[config.mk]
export PLATFORM = asap7
export DESIGN_NAME = shift_sequencer_flat
export DESIGN_NICKNAME = d
export VERILOG_FILES = /design/src/rtl/shift_sequencer_if.sv /design/src/rtl/shift_sequencer.sv /design/src/flat_wrapper.sv
export SDC_FILE = /design/constraint.sdc
export NUM_CORES = 1
export LEC_CHECK = 0
export BUFFER_PORTS_ARGS = -buffer_cell BUFx2_ASAP7_75t_R
export CAP_MARGIN = 10
export CORE_ASPECT_RATIO = 1.2
export CORE_MARGIN = 0.75
export CORE_UTILIZATION = 50
export CORNER = TC
export CTS_BUF_LIST = BUFx4_ASAP7_75t_R BUFx8_ASAP7_75t_R
export CTS_CLUSTER_DIAMETER = 50
export DETAILED_ROUTE_END_ITERATION = 16
export GPL_TIMING_DRIVEN = 0
export HOLD_SLACK_MARGIN = 15.0
export PLACE_DENSITY_LB_ADDON = 0.08
export SETUP_SLACK_MARGIN = 15.0
export SYNTH_ARGS = -nofsm -noshare
export SYNTH_HDL_FRONTEND = slang
export SYNTH_SLANG_ARGS = --single-unit
[constraint.sdc]
# times in ps, capacitances in fF
create_clock -name clk -period 310 [get_ports clk]
set_input_delay 15.5 -clock clk [delete_from_list [all_inputs] [get_ports clk]]
set_output_delay 15.5 -clock clk [all_outputs]
set_load 5 [all_outputs]
[src/rtl/shift_sequencer_if.sv]
// shift_sequencer_if: start/operand request and result bundle; ovf exists only with SHIFT_SEQ_OVF_EN.
interface shift_sequencer_if;
  logic       start;
  logic [7:0] din;
  logic [3:0] amt;
  logic       busy;
  logic       done;
  logic [7:0] dout;
  logic [1:0] shift_ctrl;
`ifdef SHIFT_SEQ_OVF_EN
  logic       ovf;
  modport master (output start, din, amt, input busy, done, dout, shift_ctrl, ovf);
  modport slave  (input start, din, amt, output busy, done, dout, shift_ctrl, ovf);
`else
  modport master (output start, din, amt, input busy, done, dout, shift_ctrl);
  modport slave  (input start, din, amt, output busy, done, dout, shift_ctrl);
`endif
endinterface

[src/rtl/shift_sequencer.sv]
// shift_sequencer: multi-cycle left shifter, at most STEP_MAX bits per cycle.
// Optional overflow flag when SHIFT_SEQ_OVF_EN is defined.
module shift_sequencer #(
  parameter int STEP_MAX = 3
) (
  input logic clk,
  input logic rst,
  shift_sequencer_if.slave bus
);
  typedef enum logic [1:0] {IDLE, RUN, DONE} state_t;
  localparam logic [3:0] SM = 4'(STEP_MAX);
  state_t      state;
  logic [7:0]  work;
  logic [3:0]  rem;
  logic [15:0] shifted;
  logic [3:0]  nrem;
  assign shifted = {8'b0, work} << bus.shift_ctrl;
  assign nrem = rem - {2'b0, bus.shift_ctrl};
  function automatic logic [1:0] step(input logic [3:0] r);
    return r > SM ? SM[1:0] : r[1:0];
  endfunction
  // shift_ctrl is precomputed one edge ahead so it is registered yet always min(rem, STEP_MAX) in RUN
  always_ff @(posedge clk or posedge rst) begin
    if (rst) begin
      state          <= IDLE;
      work           <= '0;
      rem            <= '0;
      bus.busy       <= 1'b0;
      bus.done       <= 1'b0;
      bus.dout       <= '0;
      bus.shift_ctrl <= '0;
`ifdef SHIFT_SEQ_OVF_EN
      bus.ovf        <= 1'b0;
`endif
    end else begin
      case (state)
        IDLE: if (bus.start) begin
          work           <= bus.din;
          rem            <= bus.amt;
          bus.shift_ctrl <= step(bus.amt);
          bus.busy       <= 1'b1;
`ifdef SHIFT_SEQ_OVF_EN
          bus.ovf        <= 1'b0;
`endif
          state          <= RUN;
        end
        RUN: begin
          work <= shifted[7:0];
          rem  <= nrem;
`ifdef SHIFT_SEQ_OVF_EN
          bus.ovf <= bus.ovf | (|shifted[15:8]);
`endif
          if (nrem == 4'd0) begin
            state          <= DONE;
            bus.dout       <= shifted[7:0];
            bus.done       <= 1'b1;
            bus.shift_ctrl <= '0;
          end else
            bus.shift_ctrl <= step(nrem);
        end
        DONE: begin
          bus.done <= 1'b0;
          bus.busy <= 1'b0;
          state    <= IDLE;
        end
        default: state <= IDLE;
      endcase
    end
  end
endmodule

[src/flat_wrapper.sv]
// flat-port wrapper written by rule: the top's interface ports become plain ports
module shift_sequencer_flat 
#(
  parameter int STEP_MAX = 3
)
  (clk, rst, bus_start, bus_din, bus_amt, bus_busy, bus_done, bus_dout, bus_shift_ctrl);
  shift_sequencer_if bus_i ();
  input logic clk;
  input logic rst;
  input wire logic [$bits(bus_i.start)-1:0] bus_start;
  input wire logic [$bits(bus_i.din)-1:0] bus_din;
  input wire logic [$bits(bus_i.amt)-1:0] bus_amt;
  output wire logic [$bits(bus_i.busy)-1:0] bus_busy;
  output wire logic [$bits(bus_i.done)-1:0] bus_done;
  output wire logic [$bits(bus_i.dout)-1:0] bus_dout;
  output wire logic [$bits(bus_i.shift_ctrl)-1:0] bus_shift_ctrl;
  assign bus_i.start = bus_start;
  assign bus_i.din = bus_din;
  assign bus_i.amt = bus_amt;
  assign bus_busy = bus_i.busy;
  assign bus_done = bus_i.done;
  assign bus_dout = bus_i.dout;
  assign bus_shift_ctrl = bus_i.shift_ctrl;
  shift_sequencer #(.STEP_MAX(STEP_MAX)) u_core (.clk(clk), .rst(rst), .bus(bus_i));
endmodule
==> impl_metrics.toml, run 1 <==
[run_status]
status = "finished, final reports clean"

[global_routing]
grt_max_degree = 27
grt_pass1_wl_um = 844
grt_usage = 0.0988
grt-ovfl-total = 0
grt_pass1_vias = 1912

[die]
io_pins = 27
die_y_um = 8.98
core_um2 = 45.3
die_area_um2 = 69.4
initial_core_util = 0.515
die_width_um = 7.73
placementRows = 27

[setup_path]
start_kind = "flop"
worst-setup-path-type = "flop to flop"
cp-end-kind = "flop"
path_max_fanout = 7
critPathArrivalTime_ps = 338
crit_required_ps = 348

[timing]
slew_viol_final = 0
rsz0062_at_grt = "yes"
period_share = 0.967
fin_ws_ps = 10.3
timing.hold.ws_ps = 13.4
min_period_ps = 300
fmax_ghz = 3.34
max_slew_margin = 0.305
setup_viol = 0
hold_violations = 0
max_slew.worst_pin.slew_ps = 223
finClkSkew_ps = 2.78

[clock_network]
htreeDepth = 1
clock_latency_ps = 54
root_buffer = "BUFx4"
clkSinkCount = 26
clk_pin_slew_worst_paths_ps = 27
clock_path_buffers = 2
cts_buffers = 3
cts_tree = "built"

[power]
combPwrFrac = 0.643
power.internal_mw = 0.407
leakagePower_nw = 23.1
swShare = 0.428
peakVddDrop_uv = 4490
pwr-share-seq = 0.292
power_density_mw_per_mm2 = 22900
clkPwrFrac = 0.065
p_sw_mw = 0.304

[synth]
avgSynthCellArea_um2 = 0.143
ys_seq_area_frac = 0.423
synthCells = 163
ys_top_cells_by_area = "DFFASRHQNx1 42%, AO21x1 5.3%, INVx1 4.5%, AOI22x1 4.4%, OA21x2 3.9%"
synth_seq_cells = 26
yosysTopAreaCellShare = 0.423
async_reset_ff_frac = 1.00
synthesis.area_um2 = 23.3
synth_area_leader_cell = "DFFASRHQNx1"
synth_cell_types = 32
synth_ff_type = "DFFASRHQNx1"
yosys_warnings = 1

[placed_design]
dp_hpwl_um = 351
pre_cts_slack_ps = -45.1
gp_congestion = 0.500
port_buffers = 26

[flow_run]
cap_violations = 0

[drt]
first_pass_iters = 2
drt_iter0_drc = 35
avgRoutedWirePerCell_um = 1.64
via_per_inst = 6.04
vias = 1841
ant_nets = 0
drc_errors = 0
drt-total-wl_um = 499
wl_m3_um = 290
route.m4.wl_um = 31
wl_m2_um = 162

[worst_hold_path]
min_path_type = "primary input to asynchronous set/reset pin"

[final_layout]
antennaDiodeCount = 0
drive_gt1_frac = 0.422
area_delta_synth_final_pct = 33.1
final_common_cell = "BUFx2"
nets = 269
mostFrequentLayoutCells = "50 x BUFx2, 26 x DFFASRHQNx1, 26 x TIEHIx1"
[final timing paths]
| check | slack [ps] | endpoint | startpoint | cells after the start |
|---|---|---|---|---|
| setup / recovery | 10 | u_core.bus.dout[6]$_DFFE_PP0P_ | u_core.bus.shift_ctrl[0]$_DFFE_PP0P_ | 9 |
| hold / removal | 13 | u_core.bus.dout[6]$_DFFE_PP0P_ | rst | 2 |
| setup reg to reg | 10 | u_core.bus.dout[6]$_DFFE_PP0P_ | u_core.bus.shift_ctrl[0]$_DFFE_PP0P_ | 9 |
| hold reg to reg | 56 | u_core.bus.dout[3]$_DFFE_PP0P_ | u_core.bus.dout[3]$_DFFE_PP0P_ | 1 |
| max in group asynchronous | 260 | u_core.bus.shift_ctrl[1]$_DFFE_PP0P_ | rst | 2 |
| min in group clk | 16 | u_core.work[5]$_DFFE_PP0P_ | bus_din[5] | 5 |
[synthesized netlist by cell type (4+ instances only)]
cell type and instances:
AOI22x1 7, AO22x1 4, OAI21x1 7, OAI22x1 4
AOI21x1 4, OA211x2 5, AO21x1 14, NAND2x1 8
BUFx3 5, AND3x1 7, INVx1 24, NOR2x1 4
DFFASRHQNx1 26, OA21x2 9, AND2x2 9
[worst max-delay path, cell delays in order, from the launching register on]
cell,delay (ps)
DFFASRHQNx1,62
INVx1,16
BUFx6f,20
NAND2x2,13
FAx1,26
XOR2x2,43
AND4x2,39
BUFx12f,21
AO21x1,19
OA21x2,21
[flip-flops by register name, summed over array words and instances (netlist names)]
name,cells
u_core.work,8
u_core.bus.done,1
u_core.state,2
u_core.bus.shift_ctrl,2
u_core.rem,4
u_core.bus.busy,1
u_core.bus.dout,8
[repair_timing]
item                                    in CTS  in global routing
gates resized for setup                      2                  0
hold endpoints to repair                    14                  0
cloned                                       1                  0
endpoints found under the setup margin      12                 10
hold buffers                                21                  0
setup buffers                               11                  1
pin swaps                                    6                  3
[through the flow]
step / cells / instance area (um2) / setup TNS (ps) / util / total power, mW
after detailed placement: 268 / 28.0 / -426 / 0.618 / 0.624
after floorplan: 188 / 24.5 / -242 / - / 0.561
after global placement: 268 / 28.0 / -401 / 0.618 / 0.618
final: 305 / 31.0 / 0 / 0.686 / 0.711
after global routing: 305 / 31.0 / -13.6 / 0.686 / 0.739
after CTS: 304 / 31.0 / 0 / 0.684 / 0.708
[logic make-up (layout without fill, tap and decap cells)]
kind of cell               Yosys count  count (layout)  share of synthesized area
DFF                                 26              26                      0.423
buffers and inverters               36              98                     0.0932
adders and majority gates            1               1                    0.00876
xor gates and xnor gates             3               3                     0.0225
other                                1              26                    0.00188
AOI/OAI and AO/OA                   62              62                      0.316
and+or+nand+nor                     34              35                      0.135
[cell type report]
type                            count  area [um2]
Multi-Input combinational cell    101        11.4
Timing Repair Buffer               59        4.51
Inverter                           27        1.25
Buffer                              9       0.977
Tap cell                           54        1.57
Fill cell                         274        14.2
Sequential cell                    26        9.86
Tie cell                           26        1.14
Clock buffer                        3       0.306
[routing by layer]
layer	part of all wire	vias to the layer above	track usage
M7	0	-	0
M6	0	0	0
M5	0.028	0	0.0232
M4	0.062	20	0.0166
M3	0.58	82	0.244
M2	0.32	1031	0.188
M1	-	708	-
[power by group through the flow]
| stage | registers [mW] | logic (mW) | clock network, mW |
|---|---|---|---|
| 6_report | 0.208 | 0.457 | 0.0465 |
| 5_1_grt | 0.211 | 0.478 | 0.0498 |
| 4_1_cts | 0.207 | 0.454 | 0.0469 |
| 3_5_place_dp | 0.214 | 0.411 | 0 |
| 3_3_place_gp | 0.212 | 0.406 | 0 |
| 2_1_floorplan | 0.207 | 0.354 | 0 |
No activity file was read; power rests on OpenSTA's default activity.
==> run 2, diff against run 1 <==
--- a/config.mk
+++ b/config.mk
@@ -8,10 +8,9 @@
 export BUFFER_PORTS_ARGS = -buffer_cell BUFx2_ASAP7_75t_R
 export CAP_MARGIN = 10
 export CORE_ASPECT_RATIO = 1.2
-export CORE_MARGIN = 0.75
 export CORE_UTILIZATION = 50
 export CORNER = TC
-export CTS_BUF_LIST = BUFx4_ASAP7_75t_R BUFx8_ASAP7_75t_R
+export CTS_BUF_LIST = BUFx16f_ASAP7_75t_R
 export CTS_CLUSTER_DIAMETER = 50
 export DETAILED_ROUTE_END_ITERATION = 16
 export GPL_TIMING_DRIVEN = 0
==> impl_metrics.toml, run 2 (synthesis results as in run 1) <==
[timing]
finClkSkew_ps = 2.38
min_period_ps = 301
max_slew.worst_pin.slew_ps = 223
period_share = 0.970
setup_viol = 0
fin_ws_ps = 9.32
slew_viol_final = 0
fin_tns_setup_ps = 0
fmax_ghz = 3.33
hold_violations = 0
max_slew_margin = 0.302
rsz0062_at_grt = "yes"

[final_layout]
nets = 250
antennaDiodeCount = 0
drive_gt1_frac = 0.378
instances_no_fill = 287
area_delta_synth_final_pct = 30.1
final_common_cell = "BUFx2"
mostFrequentLayoutCells = "33 x BUFx2, 26 x DFFASRHQNx1, 26 x TIEHIx1"
final_core_util = 0.676
regArea_um2 = 9.86
fill_cells = 237
final_cell_area_um2 = 30.3
multi_input_area_um2 = 11.4
top_regs = "u_core.bus.dout x8, u_core.work x8, u_core.rem x4"

[setup_path]
path_max_fanout = 7
crit_buf_inv = 3
rrSetupSlack_ps = 9
critPathArrivalTime_ps = 321
worst-setup-path-type = "flop to flop"
cp-end-kind = "flop"
crit_required_ps = 331
critPathTopFamily = "flip-flops"
slowest_delay_ps = 59
cp_slowest_cell = "DFFASRHQNx1"
crit_chain = "INVx1, BUFx6f, NAND2x2, FAx1, XOR2x2, AND4x2, BUFx12f, AO21x1, OA21x2"
start_kind = "flop"

[placed_design]
port_buffers = 26
dp.cells = 268
place_area_um2 = 28.0
pre_cts_slack_ps = -41.0
gp_congestion = 0.523
dp_hpwl_um = 355

[die]
die_width_um = 8.23
placementRows = 27
initial_core_util = 0.519
core_um2 = 44.9
io_pins = 27
die_area_um2 = 78.0
die_y_um = 9.48

[power]
clkPwrFrac = 0.139
combPwrFrac = 0.586
leakagePower_nw = 22.6
power.internal_mw = 0.450
p_sw_mw = 0.312
power_density_mw_per_mm2 = 25100
peakVddDrop_uv = 6040
swShare = 0.410
pwr-share-seq = 0.275

[drt]
drt-total-wl_um = 488
wl_m3_um = 270
drt_iter0_drc = 29
first_pass_iters = 2
route.m4.wl_um = 42
drc_errors = 0
wl_m2_um = 165
avgRoutedWirePerCell_um = 1.70
vias = 1791
ant_nets = 0
via_per_inst = 6.24

[clock_network]
clkSinkCount = 26
cts_buffers = 3
htreeDepth = 1
root_buffer = "BUFx16f"
clk_pin_slew_worst_paths_ps = 12
clock_latency_ps = 38
cts_tree = "built"
clock_path_buffers = 2

[global_routing]
grt_pass1_vias = 1701
grt_max_degree = 27
grt_pass1_wl_um = 792
grt_usage = 0.0808
grt-ovfl-total = 0

[flow_run]
cap_violations = 0

[run_status]
status = "finished, final reports clean"

[worst_hold_path]
min_path_type = "primary input to flop"
run 2: changes by cell type in the layout (fill, tap and decap cells not counted):
| cell | change |
|---|---|
| INVx3 | +1 |
| BUFx4 | -3 |
| BUFx16f | +3 |
| BUFx2 | -17 |
| BUFx4f | -1 |
| BUFx3 | -1 |
run 2: power by group through the flow:
stage	Clock, mW	Sequential, mW	Combinational [mW]
after floorplan	0	0.207	0.354
after global placement	0	0.213	0.406
after detailed placement	0	0.214	0.411
after CTS	0.106	0.209	0.437
after global routing	0.110	0.213	0.462
final	0.106	0.210	0.446
run 2: metal layers:
layer  vias to the layer above  GRT usage  share of wire
M1                         672          -              -
M2                         997      0.162           0.34
M5                           0     0.0196          0.018
M7                           -          0              0
M4                          16     0.0234          0.086
M6                           0          0              0
M3                         106      0.184           0.55
run 2: area by class of cell:
| type | count | share of cell area |
|---|---|---|
| Timing Repair Buffer | 40 | 0.101 |
| Buffer | 9 | 0.0322 |
| Inverter | 27 | 0.0413 |
| Multi-Input combinational cell | 101 | 0.377 |
| Tie cell | 26 | 0.0375 |
| Clock inverter | 1 | 0.00240 |
| Sequential cell | 26 | 0.325 |
| Clock buffer | 3 | 0.0317 |
| Tap cell | 54 | 0.0519 |
run 2: timing repair:
| action | 4_1_cts | 5_1_grt |
|---|---|---|
| gates cloned | 1 | 0 |
| hold endpoints to repair | 4 | 0 |
| resized for setup | 1 | 0 |
| pin swaps | 4 | 7 |
| setup buffers | 7 | 3 |
| hold buffers | 4 | 0 |
| endpoints found under the setup margin | 10 | 9 |
run 2: tightest hold or removal path: cells and delay by family:
kind	cells	cell delay, ps
buffers and inverters	2	33
AO/OA/AOI/OAI	2	21
run 2: path summary, 6_finish.rpt:
kind,from,endpoint,cells after the start
hold / removal,bus_din[2],u_core.work[2]$_DFFE_PP0P_,4
max in group asynchronous,rst,u_core.work[3]$_DFFE_PP0P_,2
setup / recovery,u_core.bus.shift_ctrl[0]$_DFFE_PP0P_,u_core.bus.dout[6]$_DFFE_PP0P_,9
setup reg to reg,u_core.bus.shift_ctrl[0]$_DFFE_PP0P_,u_core.bus.dout[6]$_DFFE_PP0P_,9
hold reg to reg,u_core.bus.dout[4]$_DFFE_PP0P_,u_core.bus.dout[4]$_DFFE_PP0P_,1
min in group asynchronous,rst,u_core.bus.done$_DFFE_PP0P_,2
run 2: per-stage QoR:
stage	hold WS [ps]	power, mW
final	18.2	0.762
after global routing	18.4	0.785
after CTS	18.6	0.753
after detailed placement	42.6	0.625
after global placement	42.6	0.618
after floorplan	23.8	0.561
==> run 3, diff against run 2 <==
--- a/config.mk
+++ b/config.mk
@@ -14,8 +14,8 @@
 export CTS_CLUSTER_DIAMETER = 50
 export DETAILED_ROUTE_END_ITERATION = 16
 export GPL_TIMING_DRIVEN = 0
-export HOLD_SLACK_MARGIN = 15.0
-export PLACE_DENSITY_LB_ADDON = 0.08
+export HOLD_SLACK_MARGIN = 2.0
+export PLACE_DENSITY = 0.76
 export SETUP_SLACK_MARGIN = 15.0
 export SYNTH_ARGS = -nofsm -noshare
 export SYNTH_HDL_FRONTEND = slang
==> impl_metrics.toml, run 3 (synthesis results as in run 1) <==
[power]
peakVddDrop_uv = 5150
leakagePower_nw = 22.5
power_mw = 0.756
power_density_mw_per_mm2 = 25000

[global_routing]
grt-ovfl-total = 0
grt_pass1_vias = 1694
grt_pass1_wl_um = 764
grt_max_degree = 27
grt_usage = 0.0780

[setup_path]
crit_required_ps = 331
critPathTopFamily = "flip-flops"
cp_slowest_cell = "DFFASRHQNx1"
rrSetupSlack_ps = 9
cp-end-kind = "flop"
path_max_fanout = 8
crit_chain = "INVx1, BUFx6f, NAND2x2, FAx1, XOR2x2, AND4x2, BUFx12f, AO21x1, OA21x2"
worst-setup-path-type = "flop to flop"
critPathArrivalTime_ps = 322
crit_buf_inv = 3
slowest_delay_ps = 58
start_kind = "flop"

[drt]
vias = 1803
drt_iter0_drc = 32
ant_nets = 0
drc_errors = 0
via_per_inst = 6.30
first_pass_iters = 4
drt-total-wl_um = 472
avgRoutedWirePerCell_um = 1.65

[clock_network]
clock_path_buffers = 2
root_buffer = "BUFx16f"
clock_latency_ps = 38
cts_tree = "built"
cts_buffers = 3
htreeDepth = 1
clkSinkCount = 26
clk_pin_slew_worst_paths_ps = 11

[die]
io_pins = 27
initial_core_util = 0.519
die_area_um2 = 78.0
die_y_um = 9.48
core_um2 = 44.9
die_width_um = 8.23
placementRows = 27

[timing]
max_slew_margin = 0.325
slew_viol_final = 0
timing.hold.ws_ps = 3.92
fin_ws_ps = 8.51
hold_violations = 0
setup_viol = 0
max_slew.worst_pin.slew_ps = 216
fmax_ghz = 3.32
min_period_ps = 301
finClkSkew_ps = 3.09
period_share = 0.973
rsz0062_at_grt = "yes"

[final_layout]
mostFrequentLayoutCells = "32 x BUFx2, 26 x DFFASRHQNx1, 26 x TIEHIx1"
final_common_cell = "BUFx2"
antennaDiodeCount = 0
area_delta_synth_final_pct = 29.7
instances_no_fill = 286
final_core_util = 0.674
nets = 249
fill_cells = 236
drive_gt1_frac = 0.375
top_regs = "u_core.bus.dout x8, u_core.work x8, u_core.rem x4"

[placed_design]
gp_congestion = 0.545
port_buffers = 26
pre_cts_slack_ps = -44.2
dp_hpwl_um = 348
dp.cells = 268

[run_status]
status = "finished, final reports clean"

[worst_hold_path]
min_path_type = "primary input to flop"

[flow_run]
cap_violations = 0
## run 3: cell types whose count changed in the layout (fill, tap and decap cells not counted)
cell,change
BUFx2,-1
INVx3,-1
INVx2,+1
## run 3: layout make-up
cell class,instances,area [um2],share of cell area
clock buffers,3,0.962,0.0318
inverters,27,1.25,0.0415
flip-flops and latches,26,9.86,0.326
clock inverters,1,0.0583,0.00193
repair buffers,39,2.99,0.0988
well taps,54,1.57,0.0521
tie cells,26,1.14,0.0376
multi-input cells,101,11.4,0.378
plain buffers,9,0.977,0.0323
## run 3: per-layer routing
layer | vias up | routed length [um] | track usage
M1 | 669 | - | -
M2 | 999 | 150 | 0.158
M3 | 114 | 250 | 0.169
M4 | 21 | 49 | 0.0213
M5 | 0 | 21 | 0.0303
M6 | 0 | 0 | 0
M7 | - | 0 | 0
## run 3: timing repair
action,CTS,global route
setup endpoints to repair,12,11
endpoints found under the hold margin,2,1
cloned,1,0
pin swaps,10,4
gates resized for setup,1,0
setup buffers,6,4
hold buffers,2,1
## run 3: worst paths after layout
path / startpoint / end / cells past startpoint
max reg2reg: u_core.bus.shift_ctrl[0]$_DFFE_PP0P_ / u_core.bus.dout[6]$_DFFE_PP0P_ / 9
max: u_core.bus.shift_ctrl[0]$_DFFE_PP0P_ / u_core.bus.dout[6]$_DFFE_PP0P_ / 9
min reg2reg: u_core.bus.dout[5]$_DFFE_PP0P_ / u_core.bus.dout[5]$_DFFE_PP0P_ / 1
min in group asynchronous: rst / u_core.bus.dout[0]$_DFFE_PP0P_ / 2
max in group asynchronous: rst / u_core.bus.dout[7]$_DFFE_PP0P_ / 2
min: bus_din[5] / u_core.work[5]$_DFFE_PP0P_ / 3
## run 3: metrics by stage
step,cell area [um2],TNS [ps]
global route,30.2,-3.30
finish,30.2,0
floorplan,24.5,-242
detailed placement,28.0,-415
global placement,28.0,-367
CTS,29.8,0
## run 3: power breakdown
group / switching [mW] / internal (mW) / total, mW
Clock: 0.0355 / 0.0680 / 0.104
Combinational: 0.227 / 0.213 / 0.440
Sequential: 0.0437 / 0.168 / 0.212
## run 3: worst register-to-register path, stage delays in order (launching register included)
cell and delay (ps):
DFFASRHQNx1 58, INVx1 16, BUFx6f 20, NAND2x2 14
FAx1 29, XOR2x2 44, AND4x2 41, BUFx12f 22
AO21x1 21, OA21x2 21
